This run uses the IHP SG13G2 PDK with a modified .lib file. The gates' delay, capacitance and power values were changed, so the results differ from those of the original IHP SG13G2. The other PDK files (.lef, .gds, wire RC) are unchanged.

==> config.mk <==
export PLATFORM = ihp-sg13g2
export DESIGN_NAME = apb_req_arbiter_flat
export DESIGN_NICKNAME = d
export VERILOG_FILES = /design/src/rtl/apb_req_arbiter_if.sv /design/src/rtl/apb_req_arbiter.sv /design/src/flat_wrapper.sv
export SDC_FILE = /design/constraint.sdc
export NUM_CORES = 1
export LEC_CHECK = 0
export BUFFER_PORTS_ARGS = -buffer_cell sg13g2_buf_2
export CAP_MARGIN = 10
export CORE_MARGIN = 20
export CORE_UTILIZATION = 45
export CTS_CLUSTER_SIZE = 6
export DETAILED_ROUTE_END_ITERATION = 8
export GPL_TIMING_DRIVEN = 0
export LIB_FILES = /design/modified/sg13g2_stdcell_typ_1p20V_25C.lib
export PLACE_DENSITY = 0.74
export SETUP_SLACK_MARGIN = 0.1
export SYNTH_ARGS = -nofsm -noshare
export SYNTH_HDL_FRONTEND = slang
export SYNTH_SLANG_ARGS = --single-unit
==> constraint.sdc <==
create_clock -name pclk -period 1.2 [get_ports pclk]
set_clock_uncertainty 0.1 [all_clocks]
set_input_delay 0.24 -clock pclk [delete_from_list [all_inputs] [get_ports pclk]]
set_output_delay 0.24 -clock pclk [all_outputs]
set_load 0.05 [all_outputs]
==> src/rtl/apb_req_arbiter_if.sv <==
// Requester, response and bridge command bundle for apb_req_arbiter.
// slave = arbiter side, master = requester/bridge side.
interface apb_req_arbiter_if #(
  parameter int unsigned AW = 9,
  parameter int unsigned DW = 8
);
  logic          req0_valid;
  logic          req0_ready;
  logic          req0_write;
  logic [AW-1:0] req0_addr;
  logic [DW-1:0] req0_wdata;
  logic          req1_valid;
  logic          req1_ready;
  logic          req1_write;
  logic [AW-1:0] req1_addr;
  logic [DW-1:0] req1_wdata;

  logic          rsp0_valid;
  logic [DW-1:0] rsp0_rdata;
  logic          rsp0_err;
  logic          rsp1_valid;
  logic [DW-1:0] rsp1_rdata;
  logic          rsp1_err;

  logic          transfer;
  logic          read_write;
  logic [AW-1:0] apb_write_paddr;
  logic [AW-1:0] apb_read_paddr;
  logic [DW-1:0] apb_write_data;
  logic [DW-1:0] apb_read_data_out;
  logic          xfer_done;

  modport slave (
    input  req0_valid, req0_write, req0_addr, req0_wdata,
    input  req1_valid, req1_write, req1_addr, req1_wdata,
    output req0_ready, req1_ready,
    output rsp0_valid, rsp0_rdata, rsp0_err,
    output rsp1_valid, rsp1_rdata, rsp1_err,
    output transfer, read_write, apb_write_paddr, apb_read_paddr, apb_write_data,
    input  apb_read_data_out, xfer_done
  );

  modport master (
    output req0_valid, req0_write, req0_addr, req0_wdata,
    output req1_valid, req1_write, req1_addr, req1_wdata,
    input  req0_ready, req1_ready,
    input  rsp0_valid, rsp0_rdata, rsp0_err,
    input  rsp1_valid, rsp1_rdata, rsp1_err,
    input  transfer, read_write, apb_write_paddr, apb_read_paddr, apb_write_data,
    output apb_read_data_out, xfer_done
  );
endinterface

==> src/rtl/apb_req_arbiter.sv <==
// Two-requester round-robin arbiter/sequencer in front of the APB master bridge.
// Optional watchdog enabled by defining APB_ARB_TIMEOUT_EN.
module apb_req_arbiter #(
  parameter int unsigned AW             = 9,
  parameter int unsigned DW             = 8,
  parameter int unsigned TIMEOUT_CYCLES = 16
) (
  input  logic             pclk,
  input  logic             presetn,
  apb_req_arbiter_if.slave bus
);

  if (TIMEOUT_CYCLES < 2 || TIMEOUT_CYCLES > 255) begin : g_bad_timeout
    $error("apb_req_arbiter: TIMEOUT_CYCLES must be in 2..255");
  end

  typedef enum logic [1:0] {IDLE, XFER, RESP} state_e;

  typedef struct packed {
    logic          write;
    logic [AW-1:0] addr;
    logic [DW-1:0] wdata;
  } cmd_t;

  state_e state_q, state_n;
  logic   last_grant_q;
  logic   gnt_idx_q;
  logic   cmd_write_q;
  logic   gnt0_c, gnt1_c;
  logic   accept_c;
  logic   sel_c;
  logic   timeout_c;
  logic   exit_xfer_c;
  cmd_t   sel_cmd_c;

  // Round-robin: on a tie the requester not granted last wins.
  always_comb begin
    gnt0_c = 1'b0;
    gnt1_c = 1'b0;
    if (bus.req0_valid && bus.req1_valid) begin
      gnt0_c = last_grant_q;
      gnt1_c = !last_grant_q;
    end else begin
      gnt0_c = bus.req0_valid;
      gnt1_c = bus.req1_valid;
    end
  end

  assign bus.req0_ready = (state_q == IDLE) && gnt0_c;
  assign bus.req1_ready = (state_q == IDLE) && gnt1_c;
  assign accept_c       = bus.req0_ready || bus.req1_ready;
  assign sel_c          = bus.req1_ready;

  always_comb begin
    sel_cmd_c = '0;
    if (sel_c) sel_cmd_c = '{write: bus.req1_write, addr: bus.req1_addr, wdata: bus.req1_wdata};
    else       sel_cmd_c = '{write: bus.req0_write, addr: bus.req0_addr, wdata: bus.req0_wdata};
  end

`ifdef APB_ARB_TIMEOUT_EN
  logic [7:0] wd_cnt_q;

  // Watchdog: counts XFER cycles without completion; xfer_done wins a same-cycle race.
  always_ff @(posedge pclk or negedge presetn) begin
    if (!presetn)                                  wd_cnt_q <= 8'd0;
    else if (accept_c)                             wd_cnt_q <= 8'd0;
    else if (state_q == XFER && !bus.xfer_done)    wd_cnt_q <= wd_cnt_q + 8'd1;
  end

  assign timeout_c = (state_q == XFER) && !bus.xfer_done &&
                     (wd_cnt_q == 8'(TIMEOUT_CYCLES - 1));
`else
  assign timeout_c = 1'b0;
`endif

  assign exit_xfer_c = (state_q == XFER) && (state_n == RESP);

  always_ff @(posedge pclk or negedge presetn) begin
    if (!presetn) state_q <= IDLE;
    else          state_q <= state_n;
  end

  always_comb begin
    state_n = state_q;
    case (state_q)
      IDLE:    if (accept_c) state_n = XFER;
      XFER:    if (bus.xfer_done || timeout_c) state_n = RESP;
      RESP:    state_n = IDLE;
      default: state_n = IDLE;
    endcase
  end

  // Registered command to the bridge and responses to the requesters.
  always_ff @(posedge pclk or negedge presetn) begin
    if (!presetn) begin
      last_grant_q        <= 1'b1;
      gnt_idx_q           <= 1'b0;
      cmd_write_q         <= 1'b0;
      bus.transfer        <= 1'b0;
      bus.read_write      <= 1'b0;
      bus.apb_write_paddr <= '0;
      bus.apb_read_paddr  <= '0;
      bus.apb_write_data  <= '0;
      bus.rsp0_valid      <= 1'b0;
      bus.rsp0_rdata      <= '0;
      bus.rsp0_err        <= 1'b0;
      bus.rsp1_valid      <= 1'b0;
      bus.rsp1_rdata      <= '0;
      bus.rsp1_err        <= 1'b0;
    end else begin
      bus.rsp0_valid <= 1'b0;
      bus.rsp1_valid <= 1'b0;
      if (accept_c) begin
        last_grant_q        <= sel_c;
        gnt_idx_q           <= sel_c;
        cmd_write_q         <= sel_cmd_c.write;
        bus.transfer        <= 1'b1;
        bus.read_write      <= sel_cmd_c.write;
        bus.apb_write_paddr <= sel_cmd_c.write ? sel_cmd_c.addr  : '0;
        bus.apb_read_paddr  <= sel_cmd_c.write ? '0 : sel_cmd_c.addr;
        bus.apb_write_data  <= sel_cmd_c.write ? sel_cmd_c.wdata : '0;
      end
      if (exit_xfer_c) begin
        bus.transfer        <= 1'b0;
        bus.read_write      <= 1'b0;
        bus.apb_write_paddr <= '0;
        bus.apb_read_paddr  <= '0;
        bus.apb_write_data  <= '0;
        if (gnt_idx_q) begin
          bus.rsp1_valid <= 1'b1;
          bus.rsp1_rdata <= (cmd_write_q || timeout_c) ? '0 : bus.apb_read_data_out;
          bus.rsp1_err   <= timeout_c;
        end else begin
          bus.rsp0_valid <= 1'b1;
          bus.rsp0_rdata <= (cmd_write_q || timeout_c) ? '0 : bus.apb_read_data_out;
          bus.rsp0_err   <= timeout_c;
        end
      end
    end
  end

endmodule
==> src/flat_wrapper.sv <==
// flat-port wrapper written by rule: the top's interface ports become plain ports
module apb_req_arbiter_flat 
#(
  parameter int unsigned AW             = 9,
  parameter int unsigned DW             = 8,
  parameter int unsigned TIMEOUT_CYCLES = 16
)
  (pclk, presetn, bus_req0_valid, bus_req0_write, bus_req0_addr, bus_req0_wdata, bus_req1_valid, bus_req1_write, bus_req1_addr, bus_req1_wdata, bus_req0_ready, bus_req1_ready, bus_rsp0_valid, bus_rsp0_rdata, bus_rsp0_err, bus_rsp1_valid, bus_rsp1_rdata, bus_rsp1_err, bus_transfer, bus_read_write, bus_apb_write_paddr, bus_apb_read_paddr, bus_apb_write_data, bus_apb_read_data_out, bus_xfer_done);
  apb_req_arbiter_if #(.AW(AW), .DW(DW)) bus_i ();
  input  logic pclk;
  input  logic presetn;
  input wire logic [$bits(bus_i.req0_valid)-1:0] bus_req0_valid;
  input wire logic [$bits(bus_i.req0_write)-1:0] bus_req0_write;
  input wire logic [$bits(bus_i.req0_addr)-1:0] bus_req0_addr;
  input wire logic [$bits(bus_i.req0_wdata)-1:0] bus_req0_wdata;
  input wire logic [$bits(bus_i.req1_valid)-1:0] bus_req1_valid;
  input wire logic [$bits(bus_i.req1_write)-1:0] bus_req1_write;
  input wire logic [$bits(bus_i.req1_addr)-1:0] bus_req1_addr;
  input wire logic [$bits(bus_i.req1_wdata)-1:0] bus_req1_wdata;
  output wire logic [$bits(bus_i.req0_ready)-1:0] bus_req0_ready;
  output wire logic [$bits(bus_i.req1_ready)-1:0] bus_req1_ready;
  output wire logic [$bits(bus_i.rsp0_valid)-1:0] bus_rsp0_valid;
  output wire logic [$bits(bus_i.rsp0_rdata)-1:0] bus_rsp0_rdata;
  output wire logic [$bits(bus_i.rsp0_err)-1:0] bus_rsp0_err;
  output wire logic [$bits(bus_i.rsp1_valid)-1:0] bus_rsp1_valid;
  output wire logic [$bits(bus_i.rsp1_rdata)-1:0] bus_rsp1_rdata;
  output wire logic [$bits(bus_i.rsp1_err)-1:0] bus_rsp1_err;
  output wire logic [$bits(bus_i.transfer)-1:0] bus_transfer;
  output wire logic [$bits(bus_i.read_write)-1:0] bus_read_write;
  output wire logic [$bits(bus_i.apb_write_paddr)-1:0] bus_apb_write_paddr;
  output wire logic [$bits(bus_i.apb_read_paddr)-1:0] bus_apb_read_paddr;
  output wire logic [$bits(bus_i.apb_write_data)-1:0] bus_apb_write_data;
  input wire logic [$bits(bus_i.apb_read_data_out)-1:0] bus_apb_read_data_out;
  input wire logic [$bits(bus_i.xfer_done)-1:0] bus_xfer_done;
  assign bus_i.req0_valid = bus_req0_valid;
  assign bus_i.req0_write = bus_req0_write;
  assign bus_i.req0_addr = bus_req0_addr;
  assign bus_i.req0_wdata = bus_req0_wdata;
  assign bus_i.req1_valid = bus_req1_valid;
  assign bus_i.req1_write = bus_req1_write;
  assign bus_i.req1_addr = bus_req1_addr;
  assign bus_i.req1_wdata = bus_req1_wdata;
  assign bus_req0_ready = bus_i.req0_ready;
  assign bus_req1_ready = bus_i.req1_ready;
  assign bus_rsp0_valid = bus_i.rsp0_valid;
  assign bus_rsp0_rdata = bus_i.rsp0_rdata;
  assign bus_rsp0_err = bus_i.rsp0_err;
  assign bus_rsp1_valid = bus_i.rsp1_valid;
  assign bus_rsp1_rdata = bus_i.rsp1_rdata;
  assign bus_rsp1_err = bus_i.rsp1_err;
  assign bus_transfer = bus_i.transfer;
  assign bus_read_write = bus_i.read_write;
  assign bus_apb_write_paddr = bus_i.apb_write_paddr;
  assign bus_apb_read_paddr = bus_i.apb_read_paddr;
  assign bus_apb_write_data = bus_i.apb_write_data;
  assign bus_i.apb_read_data_out = bus_apb_read_data_out;
  assign bus_i.xfer_done = bus_xfer_done;
  apb_req_arbiter #(.AW(AW), .DW(DW), .TIMEOUT_CYCLES(TIMEOUT_CYCLES)) u_core (.pclk(pclk), .presetn(presetn), .bus(bus_i));
endmodule
==> ihp-sg13g2_excerpts/config.mk <==
# From ihp-sg13g2/config.mk (excerpt)
# A value set with ?= is a default, which the design's own settings replace.
export DONT_USE_CELLS += \
sg13g2_lgcp_1 \
sg13g2_sighold \
sg13g2_slgcp_1 \
sg13g2_dfrbp_2
export IO_PLACER_V ?= Metal2
export IO_PLACER_H ?= Metal3
export CORE_MARGIN ?= 17.5
export PLACE_DENSITY ?= 0.65
export MIN_ROUTING_LAYER    ?= Metal2
export MAX_ROUTING_LAYER    ?= Metal5
==> ihp-sg13g2_excerpts/tech.lef <==
# From ihp-sg13g2/lef/sg13g2_tech.lef (excerpt)
LAYER Metal1
  TYPE ROUTING ;
  DIRECTION HORIZONTAL ;
  PITCH 0.42 ;
  WIDTH 0.16 ;
END Metal1
LAYER Metal2
  TYPE ROUTING ;
  DIRECTION VERTICAL ;
  PITCH 0.48 ;
  WIDTH 0.20 ;
END Metal2
LAYER Metal3
  TYPE ROUTING ;
  DIRECTION HORIZONTAL ;
  PITCH 0.42 ;
  WIDTH 0.20 ;
END Metal3
LAYER Metal4
  TYPE ROUTING ;
  DIRECTION VERTICAL ;
  PITCH 0.48 ;
  WIDTH 0.20 ;
END Metal4
LAYER Metal5
  TYPE ROUTING ;
  DIRECTION HORIZONTAL ;
  PITCH 0.42 ;
  WIDTH 0.20 ;
END Metal5
# From ihp-sg13g2/lef/sg13g2_stdcell.lef (excerpt)
SITE CoreSite
  CLASS CORE ;
  SIZE 0.48 BY 3.78 ;
END CoreSite
==> ihp-sg13g2_excerpts/setRC.tcl <==
# From ihp-sg13g2/setRC.tcl (excerpt)
# kohm/um and pF/um, for estimates until the routed wires are extracted.
set_layer_rc -layer Metal2 -resistance 2.53519E-03 -capacitance 1.69121E-04
set_layer_rc -layer Metal3 -resistance 1.54329E-03 -capacitance 1.82832E-04
set_layer_rc -layer Metal4 -resistance 6.31424E-04 -capacitance 1.66454E-04
set_layer_rc -layer Metal5 -resistance 6.84051E-04 -capacitance 8.57431E-05
set_wire_rc -signal -resistance 2.07259E-03 -capacitance 1.73072E-04
set_wire_rc -clock -resistance 2.48603E-03 -capacitance 1.44812E-04
==> ihp-sg13g2_excerpts/modified/cells.lib <==
/* modified .lib (not the original values) */
/* An excerpt, not the whole library; the values are the modified ones that the flow read. Cells:
   for some kinds of gate, the type with the most total area after synthesis (run 1). Some cells of
   the worst setup path after layout (run 1) are included. Delay tables are given for some arcs of
   that path, cut to the rows and columns near its slews and loads. Of an arc's conditions, only
   those that set its delay on the path are kept. Further tables are examples, with their first few
   index points only. Other cells, attributes and tables are omitted. */
/* /design/modified/sg13g2_stdcell_typ_1p20V_25C.lib (modified) */
library (sg13g2_stdcell_typ_1p20V_25C) {
  delay_model : table_lookup;
  capacitive_load_unit (1,pf);
  leakage_power_unit : "1pW";
  time_unit : "1ns";
  voltage_unit : "1V";
  nom_voltage : 1.2;
  power_lut_template (POWER_7x7ds1) {
    variable_1 : input_transition_time;
    variable_2 : total_output_net_capacitance;
  }
  lu_table_template (TIMING_DELAY_7x7ds1) {
    variable_1 : input_net_transition;
    variable_2 : total_output_net_capacitance;
  }
  power_lut_template (passive_POWER_7x1ds1) {
    variable_1 : input_transition_time;
  }
  cell (sg13g2_a21oi_2) {
    area : 14.5152;
    pin (Y) {
      direction : "output";
      function : "!((A1*A2)+B1)";
      timing () {
        related_pin : "B1";
        timing_sense : negative_unate;
        timing_type : combinational;
        when : "(A1 * !A2)";
        cell_rise (TIMING_DELAY_7x7ds1) {
          index_1 ("0.0186, 0.0966");
          index_2 ("0.001, 0.0468, 0.078");
          values ( \
            "0.0474351, 0.209094, 0.315924", \
            "0.0779441, 0.250672, 0.357777" \
          );
        }
      }
    }
    pin (A1) {
      direction : "input";
      capacitance : 0.00546426;
      rise_capacitance : 0.00541262;
      fall_capacitance : 0.00551588;
    }
    pin (A2) {
      direction : "input";
      capacitance : 0.00571546;
      rise_capacitance : 0.00580108;
      fall_capacitance : 0.00562985;
    }
    pin (B1) {
      direction : "input";
      capacitance : 0.0053017;
      rise_capacitance : 0.00543475;
      fall_capacitance : 0.00516865;
    }
  }
  cell (sg13g2_a22oi_1) {
    area : 10.8486;
    cell_leakage_power : 126.367;
    pin (Y) {
      direction : "output";
      function : "!((A1*A2)+(B1*B2))";
      timing () {
        related_pin : "A1";
        timing_sense : negative_unate;
        timing_type : combinational;
        when : "(A2 * B1)";
        cell_fall (TIMING_DELAY_7x7ds1) {
          index_1 ("0.0186, 0.0966");
          index_2 ("0.001, 0.0234");
          values ( \
            "0.0524968, 0.164811", \
            "0.0897817, 0.214417" \
          );
        }
      }
    }
    pin (A1) {
      direction : "input";
      capacitance : 0.00291739;
      rise_capacitance : 0.00289574;
      fall_capacitance : 0.00293905;
    }
    pin (A2) {
      direction : "input";
      capacitance : 0.00290995;
      rise_capacitance : 0.00295824;
      fall_capacitance : 0.00286167;
    }
    pin (B1) {
      direction : "input";
      capacitance : 0.0028556;
      rise_capacitance : 0.00298455;
      fall_capacitance : 0.00272666;
    }
    pin (B2) {
      direction : "input";
      capacitance : 0.00283447;
      rise_capacitance : 0.00289406;
      fall_capacitance : 0.00277488;
    }
  }
  cell (sg13g2_and2_1) {
    area : 9.072;
    cell_leakage_power : 125.225;
    pin (X) {
      direction : "output";
      function : "(A*B)";
      timing () {
        related_pin : "A";
        timing_sense : positive_unate;
        timing_type : combinational;
        cell_rise (TIMING_DELAY_7x7ds1) {
          index_1 ("0.0186, 0.0966");
          index_2 ("0.001, 0.0234");
          values ( \
            "0.0669605, 0.136433", \
            "0.0994721, 0.169927" \
          );
        }
      }
    }
    pin (A) {
      direction : "input";
      capacitance : 0.00236458;
      rise_capacitance : 0.00236626;
      fall_capacitance : 0.00236289;
    }
    pin (B) {
      direction : "input";
      capacitance : 0.00235859;
      rise_capacitance : 0.00240823;
      fall_capacitance : 0.00230895;
    }
  }
  cell (sg13g2_buf_1) {
    area : 7.2576;
    pin (X) {
      direction : "output";
      function : "A";
      timing () {
        related_pin : "A";
        timing_sense : positive_unate;
        timing_type : combinational;
        cell_rise (TIMING_DELAY_7x7ds1) {
          index_1 ("0.0186, 0.0966");
          index_2 ("0.001, 0.0234");
          values ( \
            "0.0501979, 0.116468", \
            "0.083804, 0.15072" \
          );
        }
      }
    }
    pin (A) {
      direction : "input";
      capacitance : 0.002535;
      rise_capacitance : 0.00256786;
      fall_capacitance : 0.00250214;
    }
  }
  cell (sg13g2_buf_8) {
    area : 23.5872;
    cell_leakage_power : 464.102;
    pin (X) {
      direction : "output";
      function : "A";
    }
    pin (A) {
      direction : "input";
      capacitance : 0.00959367;
      rise_capacitance : 0.00975391;
      fall_capacitance : 0.00943345;
    }
  }
  cell (sg13g2_dfrbpq_1) {
    area : 48.9888;
    cell_leakage_power : 311.415;
    pin (Q) {
      direction : "output";
      function : "IQ";
    }
    pin (CLK) {
      direction : "input";
      capacitance : 0.00285277;
      rise_capacitance : 0.00305843;
      fall_capacitance : 0.00261283;
      internal_power () {
        rise_power (passive_POWER_7x1ds1) {
          index_1 ("0.0186, 0.0966");
          values ( \
            "0.00927931, 0.00895482" \
          );
        }
      }
    }
    pin (D) {
      direction : "input";
      capacitance : 0.00146221;
      rise_capacitance : 0.00145182;
      fall_capacitance : 0.00147261;
    }
    pin (RESET_B) {
      direction : "input";
      capacitance : 0.00523926;
      rise_capacitance : 0.00524949;
      fall_capacitance : 0.00523073;
    }
    ff (IQ,IQN) {
      clear : "RESET_B'";
      clocked_on : "CLK";
      next_state : "D";
    }
  }
  cell (sg13g2_dfrbpq_2) {
    area : 50.8032;
    pin (Q) {
      direction : "output";
      function : "IQ";
      timing () {
        related_pin : "CLK";
        timing_sense : non_unate;
        timing_type : rising_edge;
        cell_fall (TIMING_DELAY_7x7ds1) {
          index_1 ("0.0186, 0.0966");
          index_2 ("0.001, 0.0468");
          values ( \
            "0.143445, 0.197085", \
            "0.175761, 0.22934" \
          );
        }
      }
    }
    pin (CLK) {
      direction : "input";
      capacitance : 0.00286243;
      rise_capacitance : 0.00306844;
      fall_capacitance : 0.00262208;
    }
    pin (D) {
      direction : "input";
      capacitance : 0.00146598;
      rise_capacitance : 0.00145573;
      fall_capacitance : 0.00147624;
    }
    pin (RESET_B) {
      direction : "input";
      capacitance : 0.00528464;
      rise_capacitance : 0.00529531;
      fall_capacitance : 0.00527575;
    }
    ff (IQ,IQN) {
      clear : "RESET_B'";
      clocked_on : "CLK";
      next_state : "D";
    }
  }
  cell (sg13g2_inv_1) {
    area : 5.4432;
    cell_leakage_power : 39.692;
    pin (Y) {
      direction : "output";
      function : "!(A)";
      timing () {
        related_pin : "A";
        timing_sense : negative_unate;
        timing_type : combinational;
        cell_rise (TIMING_DELAY_7x7ds1) {
          index_1 ("0.0186, 0.0966");
          index_2 ("0.001, 0.0234");
          values ( \
            "0.0277623, 0.114611", \
            "0.0537751, 0.171962" \
          );
        }
      }
    }
    pin (A) {
      direction : "input";
      capacitance : 0.00289612;
      rise_capacitance : 0.00294839;
      fall_capacitance : 0.00284387;
    }
  }
  cell (sg13g2_mux2_1) {
    area : 18.144;
    cell_leakage_power : 194.608;
    pin (X) {
      direction : "output";
      function : "(!S*A0)+(S*A1)";
      timing () {
        related_pin : "A0";
        timing_sense : positive_unate;
        timing_type : combinational;
        cell_rise (TIMING_DELAY_7x7ds1) {
          index_1 ("0.0186, 0.0966, 0.174");
          index_2 ("0.001, 0.0234");
          values ( \
            "0.109645, 0.207655", \
            "0.158932, 0.257404", \
            "0.192472, 0.292183" \
          );
        }
      }
      internal_power () {
        related_pin : "S";
        rise_power (POWER_7x7ds1) {
          index_1 ("0.0186, 0.0966, 0.174");
          index_2 ("0.001, 0.0234");
          values ( \
            "0.00916754, 0.00955194", \
            "0.00907528, 0.0094402", \
            "0.00904377, 0.00933718" \
          );
        }
      }
    }
    pin (A0) {
      direction : "input";
      capacitance : 0.00258591;
      rise_capacitance : 0.0026254;
      fall_capacitance : 0.00254641;
    }
    pin (A1) {
      direction : "input";
      capacitance : 0.00268269;
      rise_capacitance : 0.00272202;
      fall_capacitance : 0.00264336;
    }
    pin (S) {
      direction : "input";
      capacitance : 0.00469679;
      rise_capacitance : 0.00473983;
      fall_capacitance : 0.00465375;
    }
  }
  cell (sg13g2_nand4_1) {
    area : 10.8864;
    cell_leakage_power : 95.2347;
    pin (Y) {
      direction : "output";
      function : "!(A*B*C*D)";
      timing () {
        related_pin : "A";
        timing_sense : negative_unate;
        timing_type : combinational;
        cell_rise (TIMING_DELAY_7x7ds1) {
          index_1 ("0.0186, 0.0966, 0.174");
          index_2 ("0.001, 0.0234, 0.039");
          values ( \
            "0.0291622, 0.0971051, 0.143368", \
            "0.0562021, 0.143378, 0.191038", \
            "0.0696266, 0.180278, 0.233254" \
          );
        }
      }
      internal_power () {
        related_pin : "D";
        rise_power (POWER_7x7ds1) {
          index_1 ("0.0186, 0.0966");
          index_2 ("0.001, 0.0234, 0.039");
          values ( \
            "0.00337553, 0.00332131, 0.00331744", \
            "0.0030831, 0.00320099, 0.00312723" \
          );
        }
      }
    }
    pin (A) {
      direction : "input";
      capacitance : 0.00281361;
      rise_capacitance : 0.00284442;
      fall_capacitance : 0.00278279;
    }
    pin (B) {
      direction : "input";
      capacitance : 0.00295013;
      rise_capacitance : 0.00304484;
      fall_capacitance : 0.00285542;
    }
    pin (C) {
      direction : "input";
      capacitance : 0.00296849;
      rise_capacitance : 0.00307565;
      fall_capacitance : 0.00286133;
    }
    pin (D) {
      direction : "input";
      capacitance : 0.00293935;
      rise_capacitance : 0.00305884;
      fall_capacitance : 0.00281987;
    }
  }
  cell (sg13g2_nor2b_1) {
    area : 9.072;
    cell_leakage_power : 101.601;
    pin (Y) {
      direction : "output";
      function : "!(A+!B_N)";
      timing () {
        related_pin : "A";
        timing_sense : negative_unate;
        timing_type : combinational;
        cell_rise (TIMING_DELAY_7x7ds1) {
          index_1 ("0.0186, 0.0966");
          index_2 ("0.001, 0.0234, 0.039");
          values ( \
            "0.0469783, 0.223557, 0.34348", \
            "0.077478, 0.270469, 0.390545" \
          );
        }
      }
    }
    pin (A) {
      direction : "input";
      capacitance : 0.00406364;
      rise_capacitance : 0.00416636;
      fall_capacitance : 0.00396092;
    }
    pin (B_N) {
      direction : "input";
      capacitance : 0.00314964;
      rise_capacitance : 0.00319162;
      fall_capacitance : 0.00310768;
    }
  }
  cell (sg13g2_o21ai_1) {
    area : 9.072;
    cell_leakage_power : 162.099;
    pin (Y) {
      direction : "output";
      function : "!((A1+A2)*B1)";
      timing () {
        related_pin : "A1";
        timing_sense : negative_unate;
        timing_type : combinational;
        cell_rise (TIMING_DELAY_7x7ds1) {
          index_1 ("0.0186, 0.0966");
          index_2 ("0.001, 0.0234, 0.039");
          values ( \
            "0.0648363, 0.216918, 0.321054", \
            "0.0924879, 0.248351, 0.352762" \
          );
        }
      }
    }
    pin (A1) {
      direction : "input";
      capacitance : 0.00316926;
      rise_capacitance : 0.00325633;
      fall_capacitance : 0.00308218;
    }
    pin (A2) {
      direction : "input";
      capacitance : 0.00314016;
      rise_capacitance : 0.00331589;
      fall_capacitance : 0.00296444;
    }
    pin (B1) {
      direction : "input";
      capacitance : 0.00301705;
      rise_capacitance : 0.00310164;
      fall_capacitance : 0.00293246;
    }
  }
  cell (sg13g2_or2_1) {
    area : 9.072;
    pin (X) {
      direction : "output";
      function : "(A+B)";
      timing () {
        related_pin : "A";
        timing_sense : positive_unate;
        timing_type : combinational;
        cell_fall (TIMING_DELAY_7x7ds1) {
          index_1 ("0.0186, 0.0966");
          index_2 ("0.001, 0.0234");
          values ( \
            "0.152074, 0.258097", \
            "0.200224, 0.307595" \
          );
        }
      }
    }
    pin (A) {
      direction : "input";
      capacitance : 0.00234531;
      rise_capacitance : 0.00233634;
      fall_capacitance : 0.00235428;
    }
    pin (B) {
      direction : "input";
      capacitance : 0.00218226;
      rise_capacitance : 0.00223151;
      fall_capacitance : 0.00213301;
    }
  }
  cell (sg13g2_or3_1) {
    area : 12.7008;
    cell_leakage_power : 101.196;
    pin (X) {
      direction : "output";
      function : "(A+B+C)";
    }
    pin (A) {
      direction : "input";
      capacitance : 0.00246452;
      rise_capacitance : 0.00247457;
      fall_capacitance : 0.00245448;
    }
    pin (B) {
      direction : "input";
      capacitance : 0.00240125;
      rise_capacitance : 0.00243616;
      fall_capacitance : 0.00236634;
    }
    pin (C) {
      direction : "input";
      capacitance : 0.00228293;
      rise_capacitance : 0.00237442;
      fall_capacitance : 0.00219144;
    }
  }
  cell (sg13g2_tielo) {
    area : 7.2576;
    cell_leakage_power : 52.0632;
    pin (L_LO) {
      direction : "output";
      function : "0";
    }
  }
}
The following results are with the modified .lib, not the original.
Yosys cells after proc, flatten, opt, wreduce, memory -nomap -nowiden
Cells that the tools add are included.
W data, S select, Z words.
- logic and storage cells: 50
- memory bits (read-only): 0
- memories kept: 0
- memory bits (writable): 0
- bits of input ports: 49
- output and inout bits: 50
- register bits: 51
- latch bits: 0
- $add $sub $neg: 0
- multiply operators: 0
- magnitude comparators: 0
- reduce and logical (&&, ||, !) cells: 10
- equal/unequal tests: 2
- mux-type cells: 24
- shift-type cells: 0
- bitwise logic cells: 1
- div/mod/pow operators: 0
- operators with widths (kind ; number):
    $mux W9 ; 6
    $mux W8 ; 4
    $mux W18 ; 1
    $mux W1 ; 10
    $logic_and A1 B1 Y1 ; 4
    $mux W2 ; 2
    $pmux W2 S2 ; 1
    $reduce_and A2 Y1 ; 2
    $eq A2 B1 Y1 const B ; 1
    $eq A2 B2 Y1 const B ; 1
    $logic_not A2 Y1 ; 1
    $reduce_bool A2 Y1 ; 1
    $logic_not A1 Y1 ; 1
    $logic_or A1 B1 Y1 ; 1
    $not A1 Y1 ; 1

Longest topological paths before layout
Gate-level depths: netlist (run 1).
- word-level depth: 9
- depth in mapped cells: 7
- mapped depth without buffers: 5

Worst setup path after synthesis (run 1)
No wires, ideal clock.
- path type: flip-flop to flip-flop
- start point: reg u_core.state_q[0]
- end point: reg u_core.bus.apb_read_paddr[7] (netlist name)
- data arrival time: 1.006 ns
- cell stages (with the launch flop): 6
- buffers on the path: 1
- data required time: 0.994 ns
- period minus slack after synthesis: 1.212 ns
- setup slack: -0.012 ns
- library setup time: 0.106 ns
- path through: dfrbpq_1 > or2_1 > nor2_2 > buf_8 > nand4_1 > nand3_1
- cells in the longest elaborated chain, start to end: 8
- elaborated cells between the ends (all ways): 15
- those cells by class: eq/ne (2); mux (7); reduce/logical (6)
- RTL lines (element ; RTL line ; text):
    start, declared ; apb_req_arbiter.sv:25 ; state_e state_q, state_n;
    start signal, assigned ; apb_req_arbiter.sv:80 ; else state_q <= state_n;
    $logic_not A2 Y1 ; apb_req_arbiter.sv:49, apb_req_arbiter.sv:50, apb_req_arbiter.sv:85 ;
    $logic_and A1 B1 Y1 (on tied branches) ; apb_req_arbiter.sv:49, apb_req_arbiter.sv:50 ;
    $logic_or A1 B1 Y1 ; apb_req_arbiter.sv:51 ; assign accept_c = bus.req0_ready || bus.req1_ready;
    $mux W2 ; apb_req_arbiter.sv:86 ; IDLE: if (accept_c) state_n = XFER;
    $pmux W2 S2 ; apb_req_arbiter.sv:85 ; case (state_q)
    $eq A2 B2 Y1 ; apb_req_arbiter.sv:76 ; assign exit_xfer_c = (state_q == XFER) && (state_n == RESP);
    $logic_and A1 B1 Y1 ; apb_req_arbiter.sv:76 ;
    $mux W9 or $reduce_bool A2 Y1 (tied branches) ; n/a ;
Several ways; a longest one is shown, not always the timed one. The select of a mux whose other input is x is not followed.
A chain may end at the register's enable or synchronous reset.

Worst setup path in the final report (run 1)
- start point: reg u_core.state_q[0]
- end point: reg u_core.last_grant_q
- cells in the longest elaborated chain, start to end: 3
- elaborated cells between the ends (all ways): 4
- those cells by class: reduce/logical (4)
- RTL lines (element ; RTL line ; text):
    $logic_not A2 Y1 * ; apb_req_arbiter.sv:49, apb_req_arbiter.sv:50 ;
    $logic_and A1 B1 Y1 (on tied branches) ; apb_req_arbiter.sv:49, apb_req_arbiter.sv:50 ;
    $logic_or A1 B1 Y1 ; apb_req_arbiter.sv:51 ;
    end signal, assigned ; apb_req_arbiter.sv:114 ; last_grant_q <= sel_c;
    end, declared ; apb_req_arbiter.sv:26 ; logic last_grant_q;
Every way passes the cells marked *; elsewhere a longest branch is shown, timed or not.

Use of the excerpt's cells after synthesis (run 1)
- cells by type (cell ; number ; total area (µm²)):
    dfrbpq_1 ; 51 ; 2498.4
    nand4_1 ; 52 ; 566.1
    mux2_1 ; 16 ; 290.3
    buf_8 ; 5 ; 117.9
    nor2b_1 ; 9 ; 81.6
    buf_1 ; 8 ; 58.1
    a22oi_1 ; 3 ; 32.5
    inv_1 ; 5 ; 27.2
    and2_1 ; 2 ; 18.1
    o21ai_1 ; 2 ; 18.1
    or3_1 ; 1 ; 12.7
    or2_1 ; 1 ; 9.1
    tielo ; 1 ; 7.3
    other types (12) ; 80 ; 687.7
    all cells ; 236 ; 4425.2

Slew, load and delay along the final worst setup path (run 1)
Extracted parasitics: loads include the wires, and delays are computed at the effective capacitance, not at the whole load.
- path type: flip-flop to flip-flop
- launch clock arrival: 0.2376 ns
- arcs (cell ; timing arc ; edge in and out ; input wire delay (ns) ; input transition (ns) ; load (pF) ; arc delay (ns) ; output arrival (ns)):
    dfrbpq_2 ; CLK->Q ; rise->fall ; 0.0000 ; 0.0466 ; 0.0133 ; 0.1694 ; 0.4071
    or2_1 ; A->X ; fall->fall ; 0.0001 ; 0.0289 ; 0.0112 ; 0.2068 ; 0.6140
    a21oi_2 ; B1->Y ; fall->rise ; 0.0002 ; 0.0830 ; 0.0075 ; 0.0967 ; 0.7108
    buf_1 ; A->X ; rise->rise ; 0.0000 ; 0.0770 ; 0.0038 ; 0.0837 ; 0.7946
    buf_1 ; A->X ; rise->rise ; 0.0000 ; 0.0277 ; 0.0035 ; 0.0616 ; 0.8562
    buf_1 ; A->X ; rise->rise ; 0.0000 ; 0.0247 ; 0.0050 ; 0.0646 ; 0.9208
    buf_1 ; A->X ; rise->rise ; 0.0001 ; 0.0300 ; 0.0051 ; 0.0672 ; 0.9880
    buf_1 ; A->X ; rise->rise ; 0.0001 ; 0.0307 ; 0.0044 ; 0.0655 ; 1.0536
    buf_1 ; A->X ; rise->rise ; 0.0000 ; 0.0281 ; 0.0054 ; 0.0673 ; 1.1209
    buf_1 ; A->X ; rise->rise ; 0.0001 ; 0.0317 ; 0.0038 ; 0.0641 ; 1.1850
    buf_1 ; A->X ; rise->rise ; 0.0000 ; 0.0259 ; 0.0041 ; 0.0624 ; 1.2475
    a22oi_1 ; A1->Y ; rise->fall ; 0.0000 ; 0.0267 ; 0.0065 ; 0.0841 ; 1.3316
    inv_1 ; A->Y ; fall->rise ; 0.0001 ; 0.0917 ; 0.0055 ; 0.0757 ; 1.4074
- data arrival time: 1.4074 ns
- data required time: 1.2350 ns
- setup slack: -0.1725 ns

The following results are with the modified .lib, not the original.
==> results by group, run 1 <==
Setup path
  – CP endpoint kind: flop
  – Max stage delay cell, worst path: or2_1
  – Critical path launch point: u_core.state_q[0]
  – Worst r2r src: u_core.state_q[0]
  – Top cell by count, worst path: buf_1
  – Required time of the critical path: 1230 ps
  – Crit path largest cell delay: 210 ps
  – CP top delay family: buffers and inverters
  – Setup CP Type: reg -> reg
  – CP max FO: 3
  – Buffer and inverter count on the worst path: 9
  – Critical path, cell by cell: or2_1, a21oi_2, buf_1, buf_1, buf_1, buf_1, buf_1, buf_1, buf_1, buf_1, a22oi_1, inv_1
  – CP arrival: 1410 ps
  – CP startpoint kind: flop

Power and ir drop
  – Total Power: 8.76 mW
  – P per Cell Area: 1300 mW/mm2
  – Leak Pwr: 188 nW
  – Worst ir drop on vdd: 12.6 mV

Yosys
  – Post-synth top area share: 56.5%
  – Synth Warn #: 1
  – Top post-synthesis cells by area: dfrbpq_1 56%, nand4_1 13%, mux2_1 6.6%
  – Most used DFF post-synth: dfrbpq_1
  – Cell Area, Synth: 0.00443 mm2
  – Yosys top cell by area: dfrbpq_1
  – Sequential fraction of the synthesis area: 56.5%
  – Mapped Avg Cell Area: 18.8 um2
  – #FFs+latches synth: 51
  – Synth Instances: 236
  – Netlist cell types: 25

Timing
  – Slew HR: 89.7%
  – Tightest Pin Transition: 258 ps
  – Max frequency: 0.729 GHz
  – Setup WS post-layout: -172 ps
  – Endpoints failing setup: 38
  – Tmin final: 1370 ps
  – Hold Fails Final Rpt: 0
  – Fin Setup TNS: -3360 ps
  – Final slew viol count: 0
  – Min Hold Slack: 77.3 ps
  – Tcrit/Tclk final: 114%
  – Max-fanout violation count: 0
  – RSZ-0062 raised after global routing: true

Placed design
  – HPWL Detailed: 9030 um
  – GP Congestion: 0.566
  – Port Buffers: 96

CTS
  – Clock Latency Late Sink: 240 ps
  – CTS tree: built
  – CTS Buf Count: 9
  – Clk sink count: 51
  – Clk buf depth: 2
  – Clock H-tree levels: 3
  – Clock-pin slew on the worst setup and hold paths: 50 ps
  – CTS root buf: buf_4

Detailed routing
  – Detailed Routing Iterations Pass 1: 4
  – Detailed Route WL: 12500 um
  – # DRC: 0
  – Routed len/inst: 30.6 um
  – Via/cell ratio: 6.30
  – DR iter-0 viols: 268
  – DR vias: 2581
  – DRT antenna net count: 0

Floorplanning
  – Die Wd: 139 um
  – Std cell rows: 25
  – Core ar.: 0.00934 mm2
  – Taps Inserted: 0
  – IO Pins: 99
  – Starting density of the core: 47.4%
  – Die area: 0.0194 mm2
  – Die Y-Extent: 139 um

Run
  – Max-cap violations: 0

Hold path
  – Hold wc startpoint: bus_xfer_done
  – Hold Path Class: in -> reg

Cells and area
  – Final cell utilization of the core: 72.2%
  – N_diodes: 0
  – Nets@finish: 456
  – Layout overhead on the synthesized area: 52.5%
  – Number of fill cells: 399
  – Share of cells above drive strength 1: 44.1%

Outcome
  – Violations in the final reports: setup timing
  – Outcome: complete, but fails checks

Global routing
  – Initial antenna violation count: 0
  – Vias in the first global route: 2576
  – Gr ovfl total: 0
  – Largest net degree at the start of global routing: 9
  – First-pass GRT wire length: 17900 um
  – Total GRT Usage: 8.36%
==> sequential cells by signal, summed over array words and instances, names as in the netlist, 2 cells and up <==
register	cells
u_core.bus.apb_read_paddr	9
u_core.bus.apb_write_data	8
u_core.bus.apb_write_paddr	9
u_core.bus.rsp0_rdata	8
u_core.bus.rsp1_rdata	8
u_core.state_q	2
==> synth_stat cells, types with 5 or more instances <==
cell      count
mux2_1       16
buf_2         7
inv_1         5
nor2b_1       9
nand3_1      27
nand4_1      52
nand2_1      29
buf_8         5
dfrbpq_1     51
buf_1         8
==> cells in the final DEF (no fill, tap or decap), drive strengths merged, types with 4 or more instances in the layout <==
cell	instances
dfrbpq	51
inv	7
buf	195
nand4	52
nor2	4
mux2	16
nand3	27
nor2b	9
nand2	29
==> cell type report <==
class                   instances  area (um2)  area share [%]
clock buffers                  14         176            2.61
repair buffers                159        1840            27.3
inverters                       7        56.2           0.834
multi-input cells             155        1680            25.0
plain buffers                  22         474            7.02
tie cells                       2        14.5           0.215
flip-flops and latches         51        2500            37.1
==> power by group <==
part / switching [mW] / total, mW / internal [mW]
registers: 0.251 / 2.99 / 2.74
clock network: 0.390 / 0.885 / 0.494
logic: 2.30 / 4.89 / 2.59
total: 2.94 / 8.76 / 5.82
==> per-layer routing <==
layer   vias to the layer above  GRT usage, %  wire, um
Metal5                        -             0         0
Metal4                        0         0.601       657
Metal3                      118          12.8      5480
Metal2                     1214          21.1      6410
Metal1                     1249             -         -
==> per-stage QoR <==
| step | cell area, um2 | std cells | setup slack, ps |
|---|---|---|---|
| after global routing | 6750 | 410 | -265 |
| after detailed placement | 5560 | 365 | -429 |
| after CTS | 6560 | 405 | -132 |
| after global placement | 5320 | 333 | -241 |
| after floorplan | 4450 | 237 | 19.9 |
| final | 6750 | 410 | -172 |
==> final timing paths <==
| kind | cells after the start | endpoint | slack, ps |
|---|---|---|---|
| setup / recovery | 12 | u_core.last_grant_q | -170 |
| hold / removal | 2 | u_core.state_q[0] | 80 |
| setup reg to reg | 12 | u_core.last_grant_q | -170 |
| hold reg to reg | 2 | u_core.bus.read_write | 170 |
| max in group asynchronous | 4 | u_core.bus.rsp1_valid | 290 |
| min in group asynchronous | 2 | u_core.bus.apb_write_paddr[7] | 210 |
==> cell families (layout without fill, tap and decap cells) <==
| family | Yosys count | count (layout) | share of synthesized area (%) |
|---|---|---|---|
| buffers and inverters | 29 | 202 | 7.01 |
| DFF | 51 | 51 | 56.5 |
| other | 1 | 2 | 0.164 |
| AOI/OAI and AO/OA | 9 | 9 | 2.05 |
| muxes | 16 | 16 | 6.56 |
| and+or+nand+nor | 130 | 130 | 27.8 |
==> what timing repair did <==
item | in CTS | in global routing
resized for setup | 87 | 16
setup buffers | 26 | 5
pin swaps | 34 | 24
hold endpoints to repair | 0 | 0
endpoints found under the setup margin | 46 | 48
hold buffers | 0 | 0
(Power assumes the default switching activity.)
==> run 2: changes to the inputs <==
Settings changed: ABC_AREA from default to 1, REMOVE_ABC_BUFFERS from default to 1.
The following results are with the modified .lib, not the original.
==> results by group, run 2 <==
Timing
  – Hold Fails Final Rpt: 0
  – Max-fanout violation count: 0
  – RSZ-0062 raised after global routing: true
  – Setup WS post-layout: -258 ps
  – Max frequency: 0.686 GHz
  – Tmin final: 1460 ps
  – Endpoints failing setup: 37
  – Tightest Pin Transition: 273 ps
  – Final slew viol count: 0
  – Tcrit/Tclk final: 122%
  – Slew HR: 89.1%

Global routing
  – First-pass GRT wire length: 17500 um
  – Total GRT Usage: 8.37%
  – Initial antenna violation count: 0
  – Vias in the first global route: 2459
  – Largest net degree at the start of global routing: 9
  – Gr ovfl total: 0

Hold path
  – Hold Path Class: in -> reg
  – Hold wc startpoint: bus_xfer_done

Run
  – Max-cap violations: 0

Setup path
  – Top cell by count, worst path: nand3_1
  – CP max FO: 8
  – Max stage delay cell, worst path: dfrbpq_2
  – CP top delay family: buffers and inverters
  – Setup CP Type: reg -> reg
  – CP startpoint kind: flop
  – Worst r2r src: u_core.state_q[1]
  – Critical path launch point: u_core.state_q[1]
  – CP arrival: 1480 ps
  – Buffer and inverter count on the worst path: 4
  – Critical path, cell by cell: nor2_2, buf_8, nand3_1, buf_2, buf_1, nand2_2, nand3_1, buf_4, o21ai_1
  – Required time of the critical path: 1220 ps
  – Crit path largest cell delay: 170 ps
  – CP endpoint kind: flop

Floorplanning
  – IO Pins: 99
  – Starting density of the core: 47.0%
  – Core ar.: 0.00930 mm2
  – Die area: 0.0192 mm2
  – Taps Inserted: 0
  – Die Wd: 139 um
  – Die Y-Extent: 139 um
  – Std cell rows: 25

Power and ir drop
  – Sw Pwr: 3.11 mW
  – Sw Share: 36.9%
  – Comb pwr share: 53.4%
  – Internal power: 5.31 mW
  – Total Power: 8.42 mW
  – Worst ir drop on vdd: 16.7 mV
  – P per Cell Area: 1290 mW/mm2
  – Leak Pwr: 194 nW
  – Seq pwr share: 36.0%
  – Clock share of power: 10.6%

Cells and area
  – Largest registers: u_core.bus.apb_read_paddr (9), u_core.bus.apb_write_paddr (9)
  – Commonest non-fill, non-tap cell in the layout: buf_2
  – FF/Latch Area: 0.00250 mm2
  – Post-Layout Inst Area: 0.00650 mm2
  – Layout overhead on the synthesized area: 48.7%
  – Number of fill cells: 417
  – Share of cells above drive strength 1: 37.8%
  – Most frequent cells in the layout: 111 x buf_2, 59 x buf_1, 48 x dfrbpq_1
  – N_diodes: 0
  – Multi-input logic area: 0.00147 mm2
  – Nets@finish: 511

CTS
  – Clock-pin slew on the worst setup and hold paths: 60 ps
  – Clock H-tree levels: 3
  – CTS tree: built
  – Clk sink count: 51
  – CTS root buf: buf_4
  – Hold_buf cts: 0
  – CTS Buf Count: 9
  – Clk buf depth: 2
  – Clock Latency Late Sink: 240 ps

Yosys
  – Netlist cell types: 18
  – Mapped Avg Cell Area: 15.8 um2
  – Sequential fraction of the synthesis area: 57.1%
  – Cell Area, Synth: 0.00437 mm2
  – Synth Warn #: 1
  – Top cells by count, synth: 51 x dfrbpq_1, 47 x inv_1, 47 x nand2_1
  – Most frequent cell after synthesis: dfrbpq_1
  – Synth Instances: 276
  – Most used DFF post-synth: dfrbpq_1
  – Yosys top cell by area: dfrbpq_1
  – #FFs+latches synth: 51
  – Top post-synthesis cells by area: dfrbpq_1 57%, o21ai_1 9.5%, nand2_1 7.8%
  – Post-synth top area share: 57.1%

Placed design
  – Cell Area, Placed: 0.00530 mm2
  – Port Buffers: 96
  – HPWL Detailed: 8510 um
  – GP Congestion: 0.520

Outcome
  – Violations in the final reports: setup timing
  – Outcome: complete, but fails checks

Detailed routing
  – # DRC: 0
  – Routed len/inst: 27.4 um
  – DRT antenna net count: 0
  – DR vias: 2631
  – Via/cell ratio: 5.66
  – Detailed Route WL: 12700 um
  – Detailed Routing Iterations Pass 1: 4
  – DR iter-0 viols: 161
-- run 2: worst reg2reg max path, stage delays in order (launching register included) --
cell	delay [ps]
dfrbpq_2	170
nor2_2	120
buf_8	110
nand3_1	130
buf_2	150
buf_1	80
nand2_2	50
nand3_1	170
buf_4	160
o21ai_1	110
-- run 2: kinds of logic (layout without fill, tap and decap cells) --
group	count (synthesis)	count (layout)	share of synthesized area, %
compound gates	66	66	13.9
buf+inv	66	254	11.0
flops	51	51	57.1
other cells	1	2	0.166
simple gates	92	92	17.8
-- run 2: path summary, 6_finish.rpt --
path,endpoint,slack [ps],depth (start not counted)
setup / recovery,u_core.bus.apb_read_paddr[4],-260,9
hold / removal,u_core.state_q[0],60,2
setup reg to reg,u_core.bus.apb_read_paddr[4],-260,9
hold reg to reg,u_core.bus.apb_write_data[3],160,2
max in group asynchronous,u_core.bus.apb_write_paddr[2],440,3
min in group asynchronous,u_core.bus.apb_read_paddr[8],240,2
-- run 2: per-stage QoR --
stage	cells	hold slack, ps	TNS (ps)	utilization (%)	worst slack (ps)
after floorplan	261	171	-16370	-	-869
after global placement	357	149	-39190	54.3	-1380
after detailed placement	391	153	-21380	57.0	-730
after CTS	458	30.4	-3170	67.1	-156
after global routing	465	40.3	-8810	69.9	-325
final	465	59.9	-6040	69.9	-258
-- run 2: area by class of cell --
type | count | share of cell area, %
Timing Repair Buffer | 190 | 31.2
Multi-Input combinational cell | 158 | 22.6
Inverter | 50 | 4.74
Clock buffer | 14 | 2.71
Tie cell | 2 | 0.223
Sequential cell | 51 | 38.5
-- run 2: metal layers --
layer	vias up	GRT usage (%)	wire, um
Metal5	-	0	0
Metal4	0	0	508
Metal3	95	11.9	5020
Metal2	1237	23.0	7200
Metal1	1299	-	-
-- run 2: what timing repair did --
item	4_1_cts	5_1_grt
pin swaps	32	14
endpoints found under the setup margin	48	48
setup buffers	54	7
resized for setup	71	27
-- run 2: power by group through the flow --
stage          Clock (mW)  Sequential (mW)  Combinational, mW
2_1_floorplan           0             4.03              0.817
3_3_place_gp            0             3.00               2.88
3_5_place_dp            0             3.03               3.08
4_1_cts             0.897             3.01               4.10
5_1_grt             0.967             3.06               4.72
6_report            0.894             3.03               4.50
==> run 3: changes to the inputs <==
Settings changed: BUFFER_PORTS_ARGS -buffer_cell sg13g2_buf_2 to -buffer_cell sg13g2_buf_4, CORE_UTILIZATION 45 to 54, PLACE_DENSITY 0.74 to 0.84.
Clock period 1.2 ns to 1.7 ns, I/O delays scaled along.
The following results are with the modified .lib, not the original.
==> results by group, run 3 (synthesized netlist as in run 2, its figures left out) <==
Outcome
  – Outcome: finished, final reports clean

Setup path
  – CP startpoint kind: flop
  – CP top delay family: buffers and inverters
  – Required time of the critical path: 1730 ps
  – Critical path, cell by cell: nor2_2, buf_8, nand3_1, buf_2, buf_1, nand2_2, nand3_1, buf_2, o21ai_1
  – RR Endpoint: u_core.bus.apb_read_paddr[7]
  – R2r setup slk: 140 ps
  – Critical path launch point: u_core.state_q[1]
  – Setup CP Type: reg -> reg
  – Max stage delay cell, worst path: dfrbpq_1
  – Setup crit end: u_core.bus.apb_read_paddr[7]
  – Worst Reg2Reg Path Length in Cells: 9
  – CP arrival: 1590 ps
  – Crit path depth: 9
  – CP max FO: 8
  – CP endpoint kind: flop
  – Buffer and inverter count on the worst path: 4
  – Worst r2r src: u_core.state_q[1]
  – Crit path largest cell delay: 190 ps

Timing
  – Setup WS post-layout: 140 ps
  – Final slew viol count: 0
  – Slew HR: 89.6%
  – RSZ-0062 raised after global routing: false
  – Fin Setup TNS: 0 ps
  – Max-fanout violation count: 0
  – Hold Fails Final Rpt: 0
  – Min Hold Slack: 146 ps
  – Max frequency: 0.641 GHz
  – Endpoints failing setup: 0
  – Tcrit/Tclk final: 91.8%
  – Tightest Pin Transition: 260 ps
  – Tmin final: 1560 ps

Floorplanning
  – Starting density of the core: 56.0%
  – Die area: 0.0169 mm2
  – Std cell rows: 23
  – Core ar.: 0.00780 mm2
  – Taps Inserted: 0
  – IO Pins: 99
  – Die Wd: 130 um
  – Die Y-Extent: 130 um

Cells and area
  – N_diodes: 0
  – Largest registers: u_core.bus.apb_read_paddr (9), u_core.bus.apb_write_paddr (9)
  – Most frequent cells in the layout: 106 x buf_4, 51 x dfrbpq_1, 46 x inv_1, 46 x nand2_1, 46 x o21ai_1
  – Post-Layout Inst Area: 0.00610 mm2
  – Fin cells: 408
  – Nets@finish: 454
  – Commonest non-fill, non-tap cell in the layout: buf_4
  – Final cell utilization of the core: 78.1%
  – Share of cells above drive strength 1: 32.6%
  – Layout overhead on the synthesized area: 39.4%

CTS
  – Clk buf depth: 2
  – Hold_buf cts: 0
  – Clock Latency Late Sink: 240 ps
  – Clock H-tree levels: 3
  – CTS Buf Count: 9
  – CTS tree: built
  – CTS root buf: buf_4
  – Clock-pin slew on the worst setup and hold paths: 50 ps
  – Clk sink count: 51

Power and ir drop
  – Total Power: 5.38 mW
  – Internal power: 3.40 mW
  – Clock share of power: 11.5%
  – Sw Share: 36.9%
  – Comb pwr share: 48.7%
  – P per Cell Area: 883 mW/mm2
  – Leak Pwr: 129 nW
  – Seq pwr share: 39.8%
  – Worst ir drop on vdd: 6.95 mV
  – Sw Pwr: 1.98 mW

Detailed routing
  – Routed len/inst: 27.3 um
  – # DRC: 0
  – Wl on Metal2: 6460 um
  – Via/cell ratio: 5.66
  – Detailed Routing Iterations Pass 1: 4
  – Detailed Route WL: 11100 um
  – DRT antenna net count: 0
  – DR vias: 2309
  – DR iter-0 viols: 164
  – Metal4 wire length: 247 um
  – Metal3 wire len: 4420 um

Placed design
  – Placed cells: 389
  – HPWL Detailed: 8890 um
  – GP Congestion: 0.564
  – Pre-CTS WS: -303 ps
  – Cell Area, Placed: 0.00581 mm2
  – Port Buffers: 96

Global routing
  – Largest net degree at the start of global routing: 9
  – Vias in the first global route: 2318
  – Total GRT Usage: 9.02%
  – First-pass GRT wire length: 16700 um
  – Initial antenna violation count: 0
  – Gr ovfl total: 0

Hold path
  – Hold Path Class: in -> reg

Run
  – Max-cap violations: 0
-- run 3: metal layers --
metal   vias to the layer above  GRT usage (%)  share of wire (%)
Metal5                        -              0                  0
Metal4                        0          0.388                2.2
Metal3                       42           12.2                 40
Metal2                     1078           25.3                 58
Metal1                     1189              -                  -
-- run 3: worst min path at each step --
stage                            startpoint                            to  depth (start not counted)
4_1_cts                       bus_xfer_done             u_core.state_q[0]                          2
3_3_place_gp   u_core.bus.apb_read_paddr[8]  u_core.bus.apb_read_paddr[8]                          2
5_1_grt                       bus_xfer_done             u_core.state_q[0]                          2
2_1_floorplan             u_core.state_q[0]             u_core.state_q[0]                          2
3_5_place_dp   u_core.bus.apb_write_data[7]  u_core.bus.apb_write_data[7]                          2
6_report                      bus_xfer_done             u_core.state_q[0]                          2
-- run 3: worst register-to-register path: cells and delay by family (launching register included) --
family | cells | stage delay (ps)
DFF | 1 | 190
and+or+nand+nor | 4 | 480
buffers and inverters | 4 | 570
AOI/OAI and AO/OA | 1 | 110
-- run 3: cell type report --
type / instances / area [um2]
flip-flops and latches: 51 / 2500
repair buffers: 133 / 1730
fillers: 325 / 1710
multi-input cells: 158 / 1390
inverters: 50 / 283
clock buffers: 14 / 176
tie cells: 2 / 14.5
-- run 3: repair_timing --
action | 4_1_cts | 5_1_grt
hold endpoints to repair | 0 | 0
pin swaps | 1 | 2
resized for setup | 7 | 14
setup endpoints to repair | 26 | 28
setup buffers | 4 | 1
-- run 3: power by group through the flow --
| stage | Clock (mW) | Combinational, mW | Sequential [mW] |
|---|---|---|---|
| final | 0.619 | 2.62 | 2.14 |
| after global routing | 0.660 | 2.78 | 2.17 |
| after CTS | 0.621 | 2.54 | 2.14 |
| after detailed placement | 0 | 2.49 | 2.16 |
| after global placement | 0 | 2.32 | 2.14 |
| after floorplan | 0 | 0.577 | 2.85 |
